This run uses the IHP SG13G2 PDK with a modified .lib file. The gates' delay, capacitance and power values were changed, so the results differ from those of the original IHP SG13G2. The other PDK files (.lef, .gds, wire RC) are unchanged.

### src/rtl/ahb_dma_pkg.sv
// Shared types for the DMA channel address path: step modes, generator states
// and the 1 KB boundary width used for AHB burst-crossing detection.
package ahb_dma_pkg;

   typedef enum logic [1:0] {
      INC  = 2'b00,
      DEC  = 2'b01,
      FIX  = 2'b10,
      WRAP = 2'b11
   } dma_addr_mode_e;

   typedef enum logic [1:0] {
      IDLE   = 2'b00,
      ACTIVE = 2'b01,
      DONE   = 2'b10
   } addr_gen_state_e;

   localparam int KB_BITS = 10;

endpackage

### src/rtl/ahb_dma_addr_adder.sv
// Split carry/borrow adder: low SPLIT bits produce a carry (or borrow) that is
// folded into the upper slice, giving the same result as a full-width add/sub.
module ahb_dma_addr_adder #(
   parameter int ADDR_W = 32,
   parameter int SPLIT  = 16
) (
   input  logic [ADDR_W-1:0] a,
   input  logic [ADDR_W-1:0] b,
   input  logic              sub,
   output logic [ADDR_W-1:0] sum
);

   logic [SPLIT:0]        lo;
   logic [ADDR_W-SPLIT-1:0] hi;

   always_comb begin
      lo = '0;
      hi = '0;
      if (sub) begin
         // bit SPLIT of the widened difference is the borrow out of the low slice
         lo = {1'b0, a[SPLIT-1:0]} - {1'b0, b[SPLIT-1:0]};
         hi = a[ADDR_W-1:SPLIT] - b[ADDR_W-1:SPLIT] - (ADDR_W-SPLIT)'(lo[SPLIT]);
      end else begin
         lo = {1'b0, a[SPLIT-1:0]} + {1'b0, b[SPLIT-1:0]};
         hi = a[ADDR_W-1:SPLIT] + b[ADDR_W-1:SPLIT] + (ADDR_W-SPLIT)'(lo[SPLIT]);
      end
   end

   assign sum = {hi, lo[SPLIT-1:0]};

endmodule

### src/rtl/ahb_dma_addr_gen.sv
// Per-channel DMA address generator: captures a transfer on load, then steps the
// address once per accepted AHB beat and tracks remaining beats.
//
//   state  | meaning
//   IDLE   | no transfer; waiting for a legal load
//   ACTIVE | transfer in progress; addr_o is the current beat address
//   DONE   | final beat accepted; done_o pulses for this one cycle
module ahb_dma_addr_gen
   import ahb_dma_pkg::*;
#(
   parameter int ADDR_W   = 32,
   parameter int SPLIT    = 16,
   parameter int CNT_W    = 16,
   parameter int MAX_SIZE = 2
) (
   input  logic              clk,
   input  logic              rst,
   input  logic              load_i,
   input  logic [ADDR_W-1:0] start_addr_i,
   input  logic [2:0]        size_i,
   input  logic [1:0]        mode_i,
   input  logic [CNT_W-1:0]  wrap_len_i,
   input  logic [CNT_W-1:0]  beats_i,
   input  logic              step_i,
   input  logic              abort_i,
   output logic [ADDR_W-1:0] addr_o,
   output logic              active_o,
   output logic              last_o,
   output logic              done_o,
   output logic              kb_cross_o,
   output logic              err_o
);

   addr_gen_state_e  state;
   dma_addr_mode_e   mode;
   logic [CNT_W-1:0] cnt;
   logic [ADDR_W-1:0] inc;
   logic [ADDR_W-1:0] wrap_mask;
   logic [ADDR_W-1:0] wrap_base;
   logic [ADDR_W-1:0] next_sum;
   logic [ADDR_W-1:0] next_addr;

   logic [ADDR_W-1:0] ld_inc;
   logic [CNT_W-1:0]  ld_wrap_m1;
   logic [ADDR_W-1:0] ld_mask;
   logic              ld_pow2;
   logic              ld_err;
   logic [KB_BITS:0]  kb_sum;

   always_comb begin
      ld_inc     = ADDR_W'(1) << size_i;
      ld_wrap_m1 = wrap_len_i - CNT_W'(1);
      ld_mask    = ADDR_W'(ld_wrap_m1);
      ld_pow2    = (wrap_len_i != '0) && ((wrap_len_i & ld_wrap_m1) == '0);
      ld_err     = (size_i > 3'(MAX_SIZE))
                || ((start_addr_i & (ld_inc - ADDR_W'(1))) != '0)
                || (beats_i == '0)
                || ((dma_addr_mode_e'(mode_i) == WRAP)
                    && (!ld_pow2 || (ADDR_W'(wrap_len_i) < ld_inc)));
   end

   ahb_dma_addr_adder #(
      .ADDR_W (ADDR_W),
      .SPLIT  (SPLIT)
   ) u_adder (
      .a   (addr_o),
      .b   (inc),
      .sub (mode == DEC),
      .sum (next_sum)
   );

   always_comb begin
      next_addr = addr_o;
      case (mode)
         INC, DEC: next_addr = next_sum;
         WRAP:     next_addr = wrap_base | (next_sum & wrap_mask);
         default:  next_addr = addr_o;
      endcase
   end

   assign kb_sum     = {1'b0, addr_o[KB_BITS-1:0]} + (KB_BITS+1)'(inc);
   assign kb_cross_o = active_o
                    && (((mode == INC) && kb_sum[KB_BITS])
                        || ((mode == DEC) && (ADDR_W'(addr_o[KB_BITS-1:0]) < inc)));
   assign last_o     = active_o && (cnt == CNT_W'(1));

   always_ff @(posedge clk or posedge rst) begin
      if (rst) begin
         state     <= IDLE;
         mode      <= INC;
         cnt       <= '0;
         inc       <= '0;
         wrap_mask <= '0;
         wrap_base <= '0;
         addr_o    <= '0;
         active_o  <= 1'b0;
         done_o    <= 1'b0;
         err_o     <= 1'b0;
      end else if (load_i) begin
         done_o <= 1'b0;
         if (ld_err) begin
            state    <= IDLE;
            active_o <= 1'b0;
            err_o    <= 1'b1;
         end else begin
            state     <= ACTIVE;
            active_o  <= 1'b1;
            err_o     <= 1'b0;
            mode      <= dma_addr_mode_e'(mode_i);
            cnt       <= beats_i;
            inc       <= ld_inc;
            wrap_mask <= ld_mask;
            wrap_base <= start_addr_i & ~ld_mask;
            addr_o    <= start_addr_i;
         end
      end else begin
         case (state)
            ACTIVE: begin
               if (abort_i) begin
                  state    <= IDLE;
                  active_o <= 1'b0;
               end else if (step_i) begin
                  // the final step leaves addr_o on the last beat address
                  if (cnt == CNT_W'(1)) begin
                     state    <= DONE;
                     active_o <= 1'b0;
                     done_o   <= 1'b1;
                  end else begin
                     addr_o <= next_addr;
                     cnt    <= cnt - CNT_W'(1);
                  end
               end
            end
            DONE: begin
               state  <= IDLE;
               done_o <= 1'b0;
            end
            default: ;
         endcase
      end
   end

endmodule

### config.mk
export PLATFORM = ihp-sg13g2
export DESIGN_NAME = ahb_dma_addr_gen
export DESIGN_NICKNAME = d
export VERILOG_FILES = /design/src/rtl/ahb_dma_pkg.sv /design/src/rtl/ahb_dma_addr_adder.sv /design/src/rtl/ahb_dma_addr_gen.sv
export SDC_FILE = /design/constraint.sdc
export NUM_CORES = 1
export LEC_CHECK = 0
export ABC_AREA = 1
export BUFFER_PORTS_ARGS = -buffer_cell sg13g2_buf_2
export CAP_MARGIN = 20
export CORE_MARGIN = 20
export CORE_UTILIZATION = 41
export DETAILED_ROUTE_END_ITERATION = 10
export LIB_FILES = /design/modified/sg13g2_stdcell_typ_1p20V_25C.lib
export PLACE_DENSITY = 0.62
export SYNTH_ARGS = -nofsm -noshare
export SYNTH_HDL_FRONTEND = slang
export SYNTH_HIERARCHICAL = 1
export SYNTH_SLANG_ARGS = --single-unit
export TNS_END_PERCENT = 50
### constraint.sdc
create_clock -name clk -period 7.8 [get_ports clk]
set_input_delay 0.39 -clock clk [delete_from_list [all_inputs] [get_ports clk]]
set_output_delay 0.39 -clock clk [all_outputs]
set_load 0.1 [all_outputs]
### ihp-sg13g2_excerpts/config.mk
# Some lines of ihp-sg13g2/config.mk
# A value set with ?= is a default, which the design's own settings replace.
export DONT_USE_CELLS += \
sg13g2_lgcp_1 \
sg13g2_sighold \
sg13g2_slgcp_1 \
sg13g2_dfrbp_2
export IO_PLACER_V ?= Metal2
export IO_PLACER_H ?= Metal3
export MIN_ROUTING_LAYER    ?= Metal2
export MAX_ROUTING_LAYER    ?= Metal5
### ihp-sg13g2_excerpts/tech.lef
# Some lines of ihp-sg13g2/lef/sg13g2_tech.lef
LAYER Metal1
  TYPE ROUTING ;
  DIRECTION HORIZONTAL ;
  PITCH 0.42 ;
  WIDTH 0.16 ;
END Metal1
LAYER Metal2
  TYPE ROUTING ;
  DIRECTION VERTICAL ;
  PITCH 0.48 ;
  WIDTH 0.20 ;
END Metal2
LAYER Metal3
  TYPE ROUTING ;
  DIRECTION HORIZONTAL ;
  PITCH 0.42 ;
  WIDTH 0.20 ;
END Metal3
LAYER Metal4
  TYPE ROUTING ;
  DIRECTION VERTICAL ;
  PITCH 0.48 ;
  WIDTH 0.20 ;
END Metal4
LAYER Metal5
  TYPE ROUTING ;
  DIRECTION HORIZONTAL ;
  PITCH 0.42 ;
  WIDTH 0.20 ;
END Metal5
# Some lines of ihp-sg13g2/lef/sg13g2_stdcell.lef
SITE CoreSite
  CLASS CORE ;
  SIZE 0.48 BY 3.78 ;
END CoreSite
### ihp-sg13g2_excerpts/setRC.tcl
# Some lines of ihp-sg13g2/setRC.tcl
# kohm/um and pF/um, for estimates until the routed wires are extracted.
set_layer_rc -layer Metal2 -resistance 2.53519E-03 -capacitance 1.69121E-04
set_layer_rc -layer Metal3 -resistance 1.54329E-03 -capacitance 1.82832E-04
set_layer_rc -layer Metal4 -resistance 6.31424E-04 -capacitance 1.66454E-04
set_layer_rc -layer Metal5 -resistance 6.84051E-04 -capacitance 8.57431E-05
set_wire_rc -signal -resistance 2.07259E-03 -capacitance 1.73072E-04
set_wire_rc -clock -resistance 2.48603E-03 -capacitance 1.44812E-04
### ihp-sg13g2_excerpts/modified/cells.lib
/* modified .lib: these are not the original PDK's values */
/* Excerpt of the modified library that the flow read. Cells: for some kinds of gate, the type with
   the most instances after synthesis (run 1). It also covers part of the worst setup path after
   layout (run 1). Some of that path's arcs have their delay table, with only the index points near
   the path's slews and loads. Where several tables fit an arc's edges, the slowest sets its delay;
   tables that set no delay on this path are left out. Further tables are examples, with their first
   few index points only. Other cells, attributes and tables are omitted. */
/* /design/modified/sg13g2_stdcell_typ_1p20V_25C.lib (modified) */
library (sg13g2_stdcell_typ_1p20V_25C) {
  delay_model : table_lookup;
  capacitive_load_unit (1,pf);
  leakage_power_unit : "1pW";
  time_unit : "1ns";
  voltage_unit : "1V";
  input_threshold_pct_fall : 50;
  input_threshold_pct_rise : 50;
  nom_voltage : 1.2;
  output_threshold_pct_fall : 50;
  output_threshold_pct_rise : 50;
  slew_lower_threshold_pct_fall : 20;
  slew_lower_threshold_pct_rise : 20;
  slew_upper_threshold_pct_fall : 80;
  slew_upper_threshold_pct_rise : 80;
  power_lut_template (POWER_7x7ds1) {
    variable_1 : input_transition_time;
    variable_2 : total_output_net_capacitance;
  }
  lu_table_template (TIMING_DELAY_7x7ds1) {
    variable_1 : input_net_transition;
    variable_2 : total_output_net_capacitance;
  }
  power_lut_template (passive_POWER_7x1ds1) {
    variable_1 : input_transition_time;
  }
  cell (sg13g2_a21oi_1) {
    area : 9.072;
    cell_leakage_power : 70.9757;
    pin (Y) {
      direction : "output";
      function : "!((A1*A2)+B1)";
      max_capacitance : 0.3;
      timing () {
        related_pin : "B1";
        timing_sense : negative_unate;
        timing_type : combinational;
        when : "(A1 * !A2)";
        cell_fall (TIMING_DELAY_7x7ds1) {
          index_1 ("0.0966, 0.174");
          index_2 ("0.001, 0.0234, 0.039");
          values ( \
            "0.0700371, 0.191632, 0.251668", \
            "0.0884714, 0.24648, 0.316866" \
          );
        }
      }
      internal_power () {
        related_pin : "B1";
        rise_power (POWER_7x7ds1) {
          index_1 ("0.0186, 0.0966");
          index_2 ("0.001, 0.0234, 0.039");
          values ( \
            "0.00271188, 0.00325296, 0.00320304", \
            "0.00264, 0.00295201, 0.00301009" \
          );
        }
      }
    }
    pin (A1) {
      direction : "input";
      capacitance : 0.00304406;
    }
    pin (A2) {
      direction : "input";
      capacitance : 0.00307998;
    }
    pin (B1) {
      direction : "input";
      capacitance : 0.00290707;
    }
  }
  cell (sg13g2_buf_1) {
    area : 7.2576;
    cell_leakage_power : 99.2853;
    pin (X) {
      direction : "output";
      function : "A";
      max_capacitance : 0.3;
      timing () {
        related_pin : "A";
        timing_sense : positive_unate;
        timing_type : combinational;
        cell_rise (TIMING_DELAY_7x7ds1) {
          index_1 ("0.0186, 0.0966");
          index_2 ("0.001, 0.0234, 0.039");
          values ( \
            "0.0904556, 0.209873, 0.289182", \
            "0.151013, 0.271595, 0.351032" \
          );
        }
      }
    }
    pin (A) {
      direction : "input";
      capacitance : 0.00167491;
    }
  }
  cell (sg13g2_dfrbpq_1) {
    area : 48.9888;
    cell_leakage_power : 239.943;
    pin (Q) {
      direction : "output";
      function : "IQ";
      max_capacitance : 0.3;
      timing () {
        related_pin : "CLK";
        timing_sense : non_unate;
        timing_type : rising_edge;
        cell_rise (TIMING_DELAY_7x7ds1) {
          index_1 ("0.0186, 0.0966");
          index_2 ("0.0234, 0.039, 0.0648");
          values ( \
            "0.429819, 0.513852, 0.653279", \
            "0.503822, 0.58808, 0.726813" \
          );
        }
      }
    }
    pin (CLK) {
      direction : "input";
      capacitance : 0.00204956;
      internal_power () {
        rise_power (passive_POWER_7x1ds1) {
          index_1 ("0.0186, 0.0966, 0.174");
          values ( \
            "0.0119305, 0.0115133, 0.0115419" \
          );
        }
      }
    }
    pin (D) {
      direction : "input";
      capacitance : 0.00105052;
    }
    pin (RESET_B) {
      direction : "input";
      capacitance : 0.00376413;
    }
    ff (IQ,IQN) {
      clear : "RESET_B'";
      clocked_on : "CLK";
      next_state : "D";
    }
  }
  cell (sg13g2_inv_1) {
    area : 5.4432;
    cell_leakage_power : 28.3514;
    pin (Y) {
      direction : "output";
      function : "!(A)";
      max_capacitance : 0.3;
    }
    pin (A) {
      direction : "input";
      capacitance : 0.00266673;
    }
  }
  cell (sg13g2_inv_2) {
    area : 7.2576;
    pin (Y) {
      direction : "output";
      function : "!(A)";
      max_capacitance : 0.6;
      timing () {
        related_pin : "A";
        timing_sense : negative_unate;
        timing_type : combinational;
        cell_rise (TIMING_DELAY_7x7ds1) {
          index_1 ("0.0186, 0.0966, 0.174");
          index_2 ("0.001, 0.0468");
          values ( \
            "0.0253922, 0.119709", \
            "0.0478022, 0.179937", \
            "0.0586836, 0.227349" \
          );
        }
      }
    }
    pin (A) {
      direction : "input";
      capacitance : 0.00527764;
    }
  }
  cell (sg13g2_mux2_1) {
    area : 18.144;
    cell_leakage_power : 110.853;
    pin (X) {
      direction : "output";
      function : "(!S*A0)+(S*A1)";
      max_capacitance : 0.3;
      timing () {
        related_pin : "A0";
        timing_sense : positive_unate;
        timing_type : combinational;
        cell_rise (TIMING_DELAY_7x7ds1) {
          index_1 ("0.0186, 0.0966, 0.174");
          index_2 ("0.001, 0.0234, 0.039");
          values ( \
            "0.104202, 0.197346, 0.255893", \
            "0.151042, 0.244625, 0.3033", \
            "0.182917, 0.277677, 0.336541" \
          );
        }
      }
    }
    pin (A0) {
      direction : "input";
      capacitance : 0.00286397;
    }
    pin (A1) {
      direction : "input";
      capacitance : 0.00297115;
    }
    pin (S) {
      direction : "input";
      capacitance : 0.00520182;
    }
  }
  cell (sg13g2_nand2_1) {
    area : 7.2576;
    cell_leakage_power : 62.5591;
    pin (Y) {
      direction : "output";
      function : "!(A*B)";
      max_capacitance : 0.3;
    }
    pin (A) {
      direction : "input";
      capacitance : 0.00204901;
    }
    pin (B) {
      direction : "input";
      capacitance : 0.00211447;
    }
  }
  cell (sg13g2_nand2_2) {
    area : 10.8864;
    pin (Y) {
      direction : "output";
      function : "!(A*B)";
      max_capacitance : 0.6;
      timing () {
        related_pin : "A";
        timing_sense : negative_unate;
        timing_type : combinational;
        cell_rise (TIMING_DELAY_7x7ds1) {
          index_1 ("0.0186, 0.0966");
          index_2 ("0.001, 0.0468, 0.078");
          values ( \
            "0.0280094, 0.11877, 0.17819", \
            "0.0533915, 0.177212, 0.238695" \
          );
        }
      }
    }
    pin (A) {
      direction : "input";
      capacitance : 0.00397005;
    }
    pin (B) {
      direction : "input";
      capacitance : 0.00405632;
    }
  }
  cell (sg13g2_nor2_1) {
    area : 7.2576;
    cell_leakage_power : 48.0956;
    pin (Y) {
      direction : "output";
      function : "!(A+B)";
      max_capacitance : 0.3;
      timing () {
        related_pin : "B";
        timing_sense : negative_unate;
        timing_type : combinational;
        cell_fall (TIMING_DELAY_7x7ds1) {
          index_1 ("0.0186, 0.0966, 0.174");
          index_2 ("0.001, 0.0234");
          values ( \
            "0.0234744, 0.0789024", \
            "0.0462203, 0.128166", \
            "0.0583617, 0.164948" \
          );
        }
      }
      internal_power () {
        related_pin : "B";
        rise_power (POWER_7x7ds1) {
          index_1 ("0.0186, 0.0966, 0.174");
          index_2 ("0.001, 0.0234");
          values ( \
            "0.00251203, 0.00298187", \
            "0.00241821, 0.00269703", \
            "0.0025915, 0.00267215" \
          );
        }
      }
    }
    pin (A) {
      direction : "input";
      capacitance : 0.00276702;
    }
    pin (B) {
      direction : "input";
      capacitance : 0.00265634;
    }
  }
  cell (sg13g2_o21ai_1) {
    area : 9.072;
    cell_leakage_power : 83.5824;
    pin (Y) {
      direction : "output";
      function : "!((A1+A2)*B1)";
      max_capacitance : 0.3;
      timing () {
        related_pin : "A1";
        timing_sense : negative_unate;
        timing_type : combinational;
        cell_rise (TIMING_DELAY_7x7ds1) {
          index_1 ("0.0186, 0.0966, 0.174");
          index_2 ("0.001, 0.0234");
          values ( \
            "0.12232, 0.409237", \
            "0.174487, 0.468539", \
            "0.208408, 0.51929" \
          );
        }
      }
    }
    pin (A1) {
      direction : "input";
      capacitance : 0.00333783;
    }
    pin (A2) {
      direction : "input";
      capacitance : 0.00330719;
    }
    pin (B1) {
      direction : "input";
      capacitance : 0.00317753;
    }
  }
  cell (sg13g2_or2_1) {
    area : 9.072;
    cell_leakage_power : 82.7244;
    pin (X) {
      direction : "output";
      function : "(A+B)";
      max_capacitance : 0.3;
      timing () {
        related_pin : "A";
        timing_sense : positive_unate;
        timing_type : combinational;
        cell_rise (TIMING_DELAY_7x7ds1) {
          index_1 ("0.0186, 0.0966");
          index_2 ("0.001, 0.0234");
          values ( \
            "0.064258, 0.139469", \
            "0.106625, 0.182432" \
          );
        }
      }
    }
    pin (A) {
      direction : "input";
      capacitance : 0.001975;
    }
    pin (B) {
      direction : "input";
      capacitance : 0.0018377;
    }
  }
  cell (sg13g2_tielo) {
    area : 7.2576;
    cell_leakage_power : 46.8569;
    pin (L_LO) {
      direction : "output";
      function : "0";
    }
  }
  cell (sg13g2_xnor2_1) {
    area : 14.5152;
    cell_leakage_power : 89.5928;
    pin (Y) {
      direction : "output";
      function : "!(A^B)";
      max_capacitance : 0.3;
      timing () {
        related_pin : "A";
        timing_sense : non_unate;
        timing_type : combinational;
        cell_rise (TIMING_DELAY_7x7ds1) {
          index_1 ("0.0186, 0.0966");
          index_2 ("0.001, 0.0234");
          values ( \
            "0.0941053, 0.322498", \
            "0.141752, 0.378149" \
          );
        }
      }
    }
    pin (A) {
      direction : "input";
      capacitance : 0.00522826;
    }
    pin (B) {
      direction : "input";
      capacitance : 0.00473213;
    }
  }
}
# results with the modified .lib
Use of the excerpt's cells after synthesis (run 1)
- instances and area (cell type ; count ; area (um2)):
    nor2_1 ; 310 ; 2249.9
    inv_1 ; 177 ; 963.4
    nand2_1 ; 132 ; 958.0
    a21oi_1 ; 119 ; 1079.6
    dfrbpq_1 ; 111 ; 5437.8
    o21ai_1 ; 48 ; 435.5
    buf_1 ; 39 ; 283.0
    xnor2_1 ; 26 ; 377.4
    nand2_2 ; 8 ; 87.1
    inv_2 ; 6 ; 43.5
    or2_1 ; 2 ; 18.1
    mux2_1 ; 1 ; 18.1
    tielo ; 1 ; 7.3
    types not in the excerpt (21) ; 436 ; 4825.3
    total ; 1416 ; 16784.0

Cell delays on the worst setup path of the routed design (run 1)
Loads are pin plus wire capacitance. Wire resistance can move a delay away from a plain table lookup.
- path type: reg-to-reg
- launch clock arrival: 0.5377 ns
- arc by arc (cell type ; pins ; edges ; input wire delay (ns) ; input transition (ns) ; load capacitance (pF) ; cell delay (ns)):
    dfrbpq_1 ; CLK->Q ; rise->rise ; 0.0000 ; 0.0594 ; 0.0415 ; 0.5651
    inv_2 ; A->Y ; rise->fall ; 0.0014 ; 0.3355 ; 0.0028 ; 0.0855
    nand2_1 ; A->Y ; fall->rise ; 0.0000 ; 0.0718 ; 0.0111 ; 0.0995
    nand2_2 ; B->Y ; rise->fall ; 0.0001 ; 0.1170 ; 0.0096 ; 0.1137
    nor2b_2 ; B_N->Y ; fall->fall ; 0.0000 ; 0.0792 ; 0.0062 ; 0.1129
    nor2b_2 ; A->Y ; fall->rise ; 0.0001 ; 0.0306 ; 0.0108 ; 0.0680
    nor2b_2 ; A->Y ; rise->fall ; 0.0001 ; 0.0661 ; 0.0056 ; 0.0417
    nor2b_2 ; A->Y ; fall->rise ; 0.0000 ; 0.0289 ; 0.0106 ; 0.0667
    nor2b_2 ; A->Y ; rise->fall ; 0.0001 ; 0.0649 ; 0.0105 ; 0.0496
    nor2b_2 ; A->Y ; fall->rise ; 0.0001 ; 0.0361 ; 0.0060 ; 0.0543
    nor2b_2 ; A->Y ; rise->fall ; 0.0000 ; 0.0480 ; 0.0057 ; 0.0364
    nor2b_2 ; A->Y ; fall->rise ; 0.0000 ; 0.0292 ; 0.0114 ; 0.0693
    (+41 left out) ; - ; - ; - ; - ; - ; -
    nor2b_2 ; A->Y ; fall->rise ; 0.0001 ; 0.1018 ; 0.0102 ; 0.0885
    nor2b_2 ; A->Y ; rise->fall ; 0.0001 ; 0.0760 ; 0.0125 ; 0.0570
    nor2_2 ; B->Y ; fall->rise ; 0.0001 ; 0.0390 ; 0.0055 ; 0.0545
    nor2_1 ; B->Y ; rise->fall ; 0.0000 ; 0.0463 ; 0.0066 ; 0.0477
    inv_2 ; A->Y ; fall->rise ; 0.0001 ; 0.0776 ; 0.0047 ; 0.0522
    nand2_2 ; B->Y ; rise->fall ; 0.0000 ; 0.0397 ; 0.0052 ; 0.0676
    nand2_2 ; A->Y ; fall->rise ; 0.0000 ; 0.0486 ; 0.0052 ; 0.0471
    nor2_1 ; A->Y ; rise->fall ; 0.0001 ; 0.0458 ; 0.0067 ; 0.0525
    nor3_1 ; B->Y ; fall->rise ; 0.0001 ; 0.0815 ; 0.0054 ; 0.1409
    a21oi_1 ; B1->Y ; rise->fall ; 0.0000 ; 0.1190 ; 0.0027 ; 0.0853
    nor2b_1 ; B_N->Y ; fall->fall ; 0.0000 ; 0.0901 ; 0.0044 ; 0.1047
    nor2_1 ; B->Y ; fall->rise ; 0.0000 ; 0.0665 ; 0.0016 ; 0.0566
- arrival: 5.1150 ns
- required time: 8.1064 ns
- slack: 2.9914 ns

# results with the modified .lib
==> results.cfg, run 1 <==
[die]
taps = 0
ios = 111
dieArea_sq_um = 58700
start_util_pct = 42.3
fp-row-count = 52
core-area_sq_um = 39700
die_y_um = 242
die_w_um = 242

[cells_and_area]
final_common_cell = nor2_1
drive_gt1_share_pct = 14.7
stdcell_count = 1637
fill_cells = 2558
diodes = 0
num-nets-final = 1712
area_growth_pct = 12.5
final_cell_mix = nor2_1, inv_1, nand2_1, a21oi_1

[setup_path]
timing.critical_path.from = inc[2]
crit_path_max_fanout = 8
start_kind = flop
cpMostUsedCell = nor2b_2
worst-endpoint-required_ps = 8110
reg2reg_from = inc[2]
cp-end-kind = flop
reg2reg_setup_slack_ps = 2990
endpoint = addr_o[31]
reg2regPathDepth = 64
cp.arrival_ps = 5110
cp_slowest_cell = dfrbpq_1
reg2reg_to = addr_o[31]
path_class = flop to flop
slowest_delay_ps = 570

[grt]
grt_pass1_wl_um = 56800
grt_pass1_vias = 9170
grt.total_usage_pct = 8.18
grt_antenna_before_repair = 0
grt_overflow = 0
grt_max_degree = 17

[clocking]
cts_tree = built
cts.path.max_buffers = 2
hold_buffers = 0
numCtsBuffers = 17
h-tree-depth = 4
clk_latency_ps = 540
clkSlewWorstSetupHoldPaths_ps = 60
postCtsResizedCells = 0
post-cts-setup-buffer-count = 0
cts.sinks = 111
root_buffer = buf_8

[placement]
portBuffers = 110
place_inst = 1619
dp_slack_ps = 3050
gp_congestion = 0.514
hpwl_um = 29400

[yosys]
synth.distinct_cells = 34
syn-instance-count = 1416
synth_comb_area_leader = simple AND/OR/NAND/NOR gates
synthSimpleGateAreaFrac_pct = 42.0
yosys_warnings = 4
syn-cell-area_sq_um = 16800
synth-xor-area-share_pct = 2.94
ys_seq_elements = 111
synth_compound_area_share_pct = 11.5
syn_avg_cell_area_sq_um = 11.9
synth.area.mux_share_pct = 0.108
ys_seq_area_share_pct = 32.4

[run_status]
violations = max-fanout violations
status = finished, violations left

[drt]
drc = 0
routedWlPerCell_um = 21.9
via_count = 9017
ant_nets = 0
first_iter_violations = 361
via_per_inst = 5.51
first_pass_iters = 5
finalWirelength_um = 35800

[timing]
slew_violations = 0
period_needed_ps = 4810
drv_fanout = 1
hold_viol_final = 0
rsz0062_at_grt = no
slew_headroom_pct = 82.7
final-setup-viol-count = 0
tightest_slew_ps = 433
setup_tns_ps = 0
max_freq_mhz = 208
worst_slack_ps = 2990
fin_crit_sh_pct = 61.6
clock_skew_ps = 13.4

[flow_run]
max_cap_viol_count = 0

[power_and_ir_drop]
max-vdd-ir-drop_v = 0.00218
total_power_w = 0.00292
power.leakage_nw = 1060
powerDensity_nw_per_um2 = 155

[min_path]
hold_path_class = input port to flop
==> through the flow <==
| stage | utilization, % | hold slack (ps) | area, sq um |
|---|---|---|---|
| after floorplan | - | 491 | 17300 |
| after global placement | 45.6 | 517 | 18100 |
| after detailed placement | 45.6 | 522 | 18100 |
| after CTS | 47.5 | 114 | 18900 |
| after global routing | 47.5 | 70.8 | 18900 |
| final | 47.5 | 141 | 18900 |
==> critical path, delay by kind of cell (launching register included) <==
kind / cells / cell delay [ps]
buf+inv: 2 / 140
compound gates: 1 / 90
simple gates: 61 / 3760
flops: 1 / 570
==> area by class of cell <==
type / instances / area, sq um / share of cell area, %
multi-input cells: 1054 / 9500 / 50.3
flip-flops and latches: 111 / 5440 / 28.8
repair buffers: 201 / 1660 / 8.79
inverters: 185 / 1030 / 5.45
clock buffers: 18 / 758 / 4.02
tie cells: 68 / 494 / 2.61
==> power breakdown <==
part	total (W)	internal [W]	switching [W]
registers	0.00114	0.00104	0.000104
clock network	0.000530	0.000391	0.000138
logic	0.00125	0.000556	0.000696
==> cells in the mapped netlist, drive strengths merged <==
master  instances  area share [%]
a21o            2            0.15
a21oi         120             6.5
a221oi          6            0.52
a22oi          27             1.7
buf            65             4.8
dfrbpq        111              32
inv           185             6.1
mux2            1            0.11
nand2         140             6.2
nand2b         14            0.79
nand3          36             1.9
nand3b         11            0.83
nand4           4            0.26
nor2          329              15
nor2b         148             9.3
nor3          122             7.3
nor4           10            0.65
o21ai          48             2.6
or2             2            0.11
tielo           1           0.043
xnor2          26             2.2
xor2            8            0.69
==> sequential cells by signal, summed over array words and instances (netlist names) <==
name,flops
err_o,1
cnt,16
wrap_base,32
state,2
wrap_mask,16
done_o,1
active_o,1
mode,2
inc,8
addr_o,32
==> logic make-up after synthesis <==
kind of cell    count (synthesis)
buf+inv                       250
flops                         111
other cells                     1
xor+xnor                       34
simple gates                  816
compound gates                203
mux                             1
==> per-layer routing <==
metal,up-vias,routed length (um),GRT usage [%]
Metal1,4949,-,-
Metal5,-,0,0
Metal2,3956,18400,19.2
Metal4,0,653,0
Metal3,112,16800,14.0
==> worst min-delay path by stage <==
stage	start	endpoint	slack, ps	cells past startpoint
global placement	wrap_base[13]	wrap_base[13]	520	2
detailed placement	wrap_base[4]	wrap_base[4]	520	2
CTS	start_addr_i[0]	wrap_base[0]	110	3
finish	start_addr_i[2]	wrap_base[2]	140	3
floorplan	wrap_base[10]	wrap_base[10]	490	2
global route	start_addr_i[2]	wrap_base[2]	70	3
(Power assumes the default switching activity.)
==> inputs of run 2 (changes only) <==
==> constraint.sdc (replaced) <==
create_clock -name clk -period 4.8 [get_ports clk]
set_input_delay 0.24 -clock clk [delete_from_list [all_inputs] [get_ports clk]]
set_output_delay 0.24 -clock clk [all_outputs]
set_load 0.1 [all_outputs]
# results with the modified .lib
==> run 2 against run 1 <==
The flow still finishes with violations (max-fanout violations). Design area up 4.3%. Register-to-register slack worse by 2800 ps. Via count up 2.6%. Non-clock buffer count up 71. Global-route usage up 0.067 points. Sequential cell count unchanged. Sequential share of layout area down 1.1 points. Die area unchanged. Core utilization up 2.0 points. Combinational power up 73%. Clock skew down 4.8 ps. Critical endpoint is now addr_o[22]. Largest cell class unchanged. Largest power group unchanged.
==> results.cfg, run 2 (same netlist as run 1, synthesis figures left out) <==
[cells_and_area]
num-nets-final = 1783
final_common_cell = nor2_1
multi_input_area_sq_um = 9590
final_cell_mix = nor2_1, inv_1, buf_1, nand2_1, a21oi_1
area_growth_pct = 17.3
diodes = 0
drive_gt1_share_pct = 15.6
reg_top3 = addr_o x32, wrap_base x32
final_util_pct = 49.6
fill_cells = 2507
stdcell_area_sq_um = 19700
regArea_sq_um = 5450

[setup_path]
worst-endpoint-required_ps = 5100
cpMostUsedCell = nor2b_2
start_kind = flop
slowest_delay_ps = 440
critPathBufInv = 7
cp-end-kind = flop
reg2regPathDepth = 57
crit_path_max_fanout = 7
cp.arrival_ps = 4960
cp_slowest_cell = dfrbpq_2
critPathTopFamily = simple AND/OR/NAND/NOR gates
cp.depth = 57
path_class = flop to flop

[timing]
period_needed_ps = 4650
setup_tns_ps = 0
fin_crit_sh_pct = 96.9
drv_fanout = 1
final-setup-viol-count = 0
hold_viol_final = 0
clock_skew_ps = 8.57
slew_violations = 0
max_freq_mhz = 215
rsz0062_at_grt = yes
tightest_slew_ps = 408
worst_hold_slack_ps = 28.0
slew_headroom_pct = 83.7

[clocking]
cts_tree = built
clkSlewWorstSetupHoldPaths_ps = 60
cts.sinks = 111
cts.path.max_buffers = 2
root_buffer = buf_8
numCtsBuffers = 17
clk_latency_ps = 530
h-tree-depth = 4

[grt]
grt_max_degree = 17
grt_pass1_vias = 9222
grt_overflow = 0
grt_antenna_before_repair = 0
grt_pass1_wl_um = 57300
grt.total_usage_pct = 8.25

[min_path]
hold_path_class = input port to flop
min_path_cells = 3

[run_status]
violations = max-fanout violations
status = finished, violations left

[die]
die_y_um = 242
taps = 0
dieArea_sq_um = 58700
ios = 111
start_util_pct = 42.3
core-area_sq_um = 39700
fp-row-count = 52
die_w_um = 242

[drt]
routedWlPerCell_um = 21.7
first_iter_violations = 370
via_count = 9250
first_pass_iters = 4
ant_nets = 0
finalWirelength_um = 37000
via_per_inst = 5.42
drc = 0

[power_and_ir_drop]
powerDensity_nw_per_um2 = 247
power.leakage_nw = 1030
max-vdd-ir-drop_v = 0.00385

[placement]
place_area_sq_um = 18100
hpwl_um = 29400
portBuffers = 110
gp_congestion = 0.518

[flow_run]
max_cap_viol_count = 0
==> run 2: timing repair <==
item                       CTS  global route
resized for setup            0            26
hold endpoints to repair    18             2
setup buffers                0            47
setup endpoints to repair    0             8
hold buffers                18             2
==> run 2: tightest hold or removal path, delay by kind of cell <==
family | cells | cell delay [ps]
and+or+nand+nor | 2 | 130
buffers and inverters | 1 | 130
==> run 2: layout make-up <==
class	count	area share, %
clock buffer	18	3.85
inverter	185	5.24
timing repair buffer	272	12.0
tie	68	2.51
sequential	111	27.7
multi-input combinational	1054	48.7
==> run 2: worst paths after layout <==
kind	start	to	slack, ps
max	inc[1]	addr_o[22]	150
min	start_addr_i[12]	wrap_base[12]	30
max reg2reg	inc[1]	addr_o[22]	150
min reg2reg	wrap_base[6]	wrap_base[6]	550
max in group asynchronous	rst	wrap_base[31]	2960
min in group asynchronous	rst	done_o	330
==> run 2: per-stage QoR <==
stage / power [W] / cells / worst slack [ps]
finish: 0.00487 / 1708 / 147
global placement: 0.00389 / 1623 / 266
floorplan: 0.00353 / 1483 / 21.7
detailed placement: 0.00391 / 1623 / 148
global route: 0.00516 / 1708 / -260
CTS: 0.00479 / 1659 / 63.4
==> run 2: where the power goes <==
part / internal (W) / switching, W
clock network: 0.000635 / 0.000222
registers: 0.00169 / 0.000165
logic: 0.000976 / 0.00119
total: 0.00330 / 0.00157
==> run 2: layer usage <==
layer	wire length, um	up-vias	GRT usage, %
Metal1	-	5099	-
Metal3	17100	120	14.3
Metal5	18	-	0
Metal4	621	2	0
Metal2	19200	4029	19.2
==> inputs of run 3 (changes only) <==
--- a/config.mk
+++ b/config.mk
@@ -9,10 +9,10 @@
 export BUFFER_PORTS_ARGS = -buffer_cell sg13g2_buf_2
 export CAP_MARGIN = 20
 export CORE_MARGIN = 20
-export CORE_UTILIZATION = 41
+export CORE_UTILIZATION = 26
 export DETAILED_ROUTE_END_ITERATION = 10
 export LIB_FILES = /design/modified/sg13g2_stdcell_typ_1p20V_25C.lib
-export PLACE_DENSITY = 0.62
+export PLACE_DENSITY = 0.44
 export SYNTH_ARGS = -nofsm -noshare
 export SYNTH_HDL_FRONTEND = slang
 export SYNTH_HIERARCHICAL = 1
# results with the modified .lib
==> run 3 against run 2 <==
The run still ends with max-fanout violations unresolved. Global-route usage fell by 2.0 points. Sequential power barely moved. Design area rose by 0.24%. Critical path depth fell by 10. Die area rose by 47%. Maximum frequency rose by 3.7%. Power rose by 0.28%. Largest power group unchanged.
==> results.cfg, run 3 (same netlist as run 1, synthesis figures left out) <==
[die]
dieArea_sq_um = 86500
ios = 111
die_w_um = 294
core-area_sq_um = 63300
taps = 0
die_y_um = 294
fp-row-count = 66
start_util_pct = 26.5

[timing]
worst_slack_ps = 314
fin_crit_sh_pct = 93.5
final-setup-viol-count = 0
drv_fanout = 1
setup_tns_ps = 0
hold_viol_final = 0
slew_headroom_pct = 81.6
max_freq_mhz = 223
clock_skew_ps = 12.0
period_needed_ps = 4490
tightest_slew_ps = 461
rsz0062_at_grt = yes
slew_violations = 0

[setup_path]
slowest_delay_ps = 400
timing.critical_path.from = inc[0]
cp-end-kind = flop
cp.arrival_ps = 4820
cpMostUsedCell = nor2_2
reg2reg_from = inc[0]
cp_slowest_cell = dfrbpq_2
path_class = flop to flop
crit_path_max_fanout = 4
start_kind = flop
worst-endpoint-required_ps = 5130

[clocking]
numCtsBuffers = 17
root_buffer = buf_8
clk_latency_ps = 540
cts.path.max_buffers = 2
h-tree-depth = 4
clkSlewWorstSetupHoldPaths_ps = 60
cts.sinks = 111
cts_tree = built

[cells_and_area]
area_growth_pct = 17.6
reg_top3 = addr_o x32, wrap_base x32
stdcell_area_sq_um = 19700
final_common_cell = nor2_1
fill_cells = 4451
final_cell_mix = nor2_1, inv_1, nand2_1, buf_1, a21oi_1
num-nets-final = 1779
drive_gt1_share_pct = 15.7
diodes = 0

[power_and_ir_drop]
intPower_w = 0.00329
p_comb_share_pct = 44.5
powerDensity_nw_per_um2 = 248
max-vdd-ir-drop_v = 0.00534
seq_power_share_pct = 37.5
power_frac_clock_pct = 18.0
p_sw_share_pct = 32.5
power.leakage_nw = 2210
p_switching_w = 0.00159

[drt]
dr_wl_metal3_um = 18800
finalWirelength_um = 40500
via_count = 9228
via_per_inst = 5.42
drc = 0
first_iter_violations = 359
routedWlPerCell_um = 23.8
first_pass_iters = 4
wl_metal4_um = 424
ant_nets = 0
drt-metal2-wl_um = 21300

[placement]
hpwl_um = 33400
portBuffers = 110
gp_congestion = 0.493
place_area_sq_um = 18200
dp_slack_ps = 150

[grt]
grt_overflow = 0
grt_max_degree = 17
grt_pass1_wl_um = 62600
grt_pass1_vias = 9716
grt_antenna_before_repair = 0
grt.total_usage_pct = 6.23

[min_path]
holdCritStartpoint = start_addr_i[24]
hold_path_class = input port to flop

[run_status]
status = finished, violations left
violations = max-fanout violations

[flow_run]
max_cap_viol_count = 0
## run 3: cell count changes in the layout (fill, tap and decap cells not counted), sizes merged
cell,previous run,this run
dlygate4sd3,20,29
buf,270,257
## run 3: worst paths after layout
path	cells after the start	endpoint	slack [ps]
max	47	addr_o[30]	310
min in group asynchronous	2	wrap_mask[3]	450
min	3	wrap_base[24]	30
max in group asynchronous	5	addr_o[20]	2810
max reg2reg	47	addr_o[30]	310
min reg2reg	2	wrap_base[24]	550
## run 3: critical path: cells and delay by family, from the launching register on
family	cells	cell delay (ps)
buffers and inverters	3	180
flip-flops	1	400
AO/OA/AOI/OAI	2	430
AND/OR/NAND/NOR	42	3250
## run 3: power by group through the flow
| stage | clock (W) | sequential [W] | combinational (W) |
|---|---|---|---|
| floorplan | 0 | 0.00218 | 0.00135 |
| global placement | 0 | 0.00186 | 0.00210 |
| detailed placement | 0 | 0.00186 | 0.00210 |
| CTS | 0.000901 | 0.00183 | 0.00213 |
| global route | 0.000934 | 0.00186 | 0.00240 |
| finish | 0.000879 | 0.00183 | 0.00218 |
## run 3: layer usage
layer   up-vias  track usage (%)  part of all wire [%]
Metal5        -                0                     0
Metal4        0           0.0448                   1.0
Metal3       68             10.7                    46
Metal2     4075             14.6                    53
Metal1     5085                -                     -
## run 3: layout make-up
type                            instances  area, sq um  share of cell area, %
Inverter                              185         1030                   5.21
Sequential cell                       111         5450                   27.6
Multi-Input combinational cell       1054         9590                   48.6
Timing Repair Buffer                  268         2420                   12.2
Clock buffer                           18          758                   3.84
Tie cell                               68          494                   2.50
## run 3: per-stage QoR
step / power, W / cells / util (%) / hold slack (ps)
floorplan: 0.00353 / 1483 / - / 401
global placement: 0.00396 / 1633 / 28.8 / 515
detailed placement: 0.00396 / 1633 / 28.8 / 519
CTS: 0.00486 / 1679 / 30.7 / 0.0437
global route: 0.00519 / 1704 / 31.2 / 9.59
finish: 0.00489 / 1704 / 31.2 / 29.8
## run 3: repair_timing
| action | 4_1_cts | 5_1_grt |
|---|---|---|
| hold buffers | 28 | 1 |
| endpoints found under the hold margin | 28 | 1 |
| setup buffers | 0 | 24 |
| setup endpoints to repair | 0 | 7 |
| gates resized for setup | 0 | 25 |
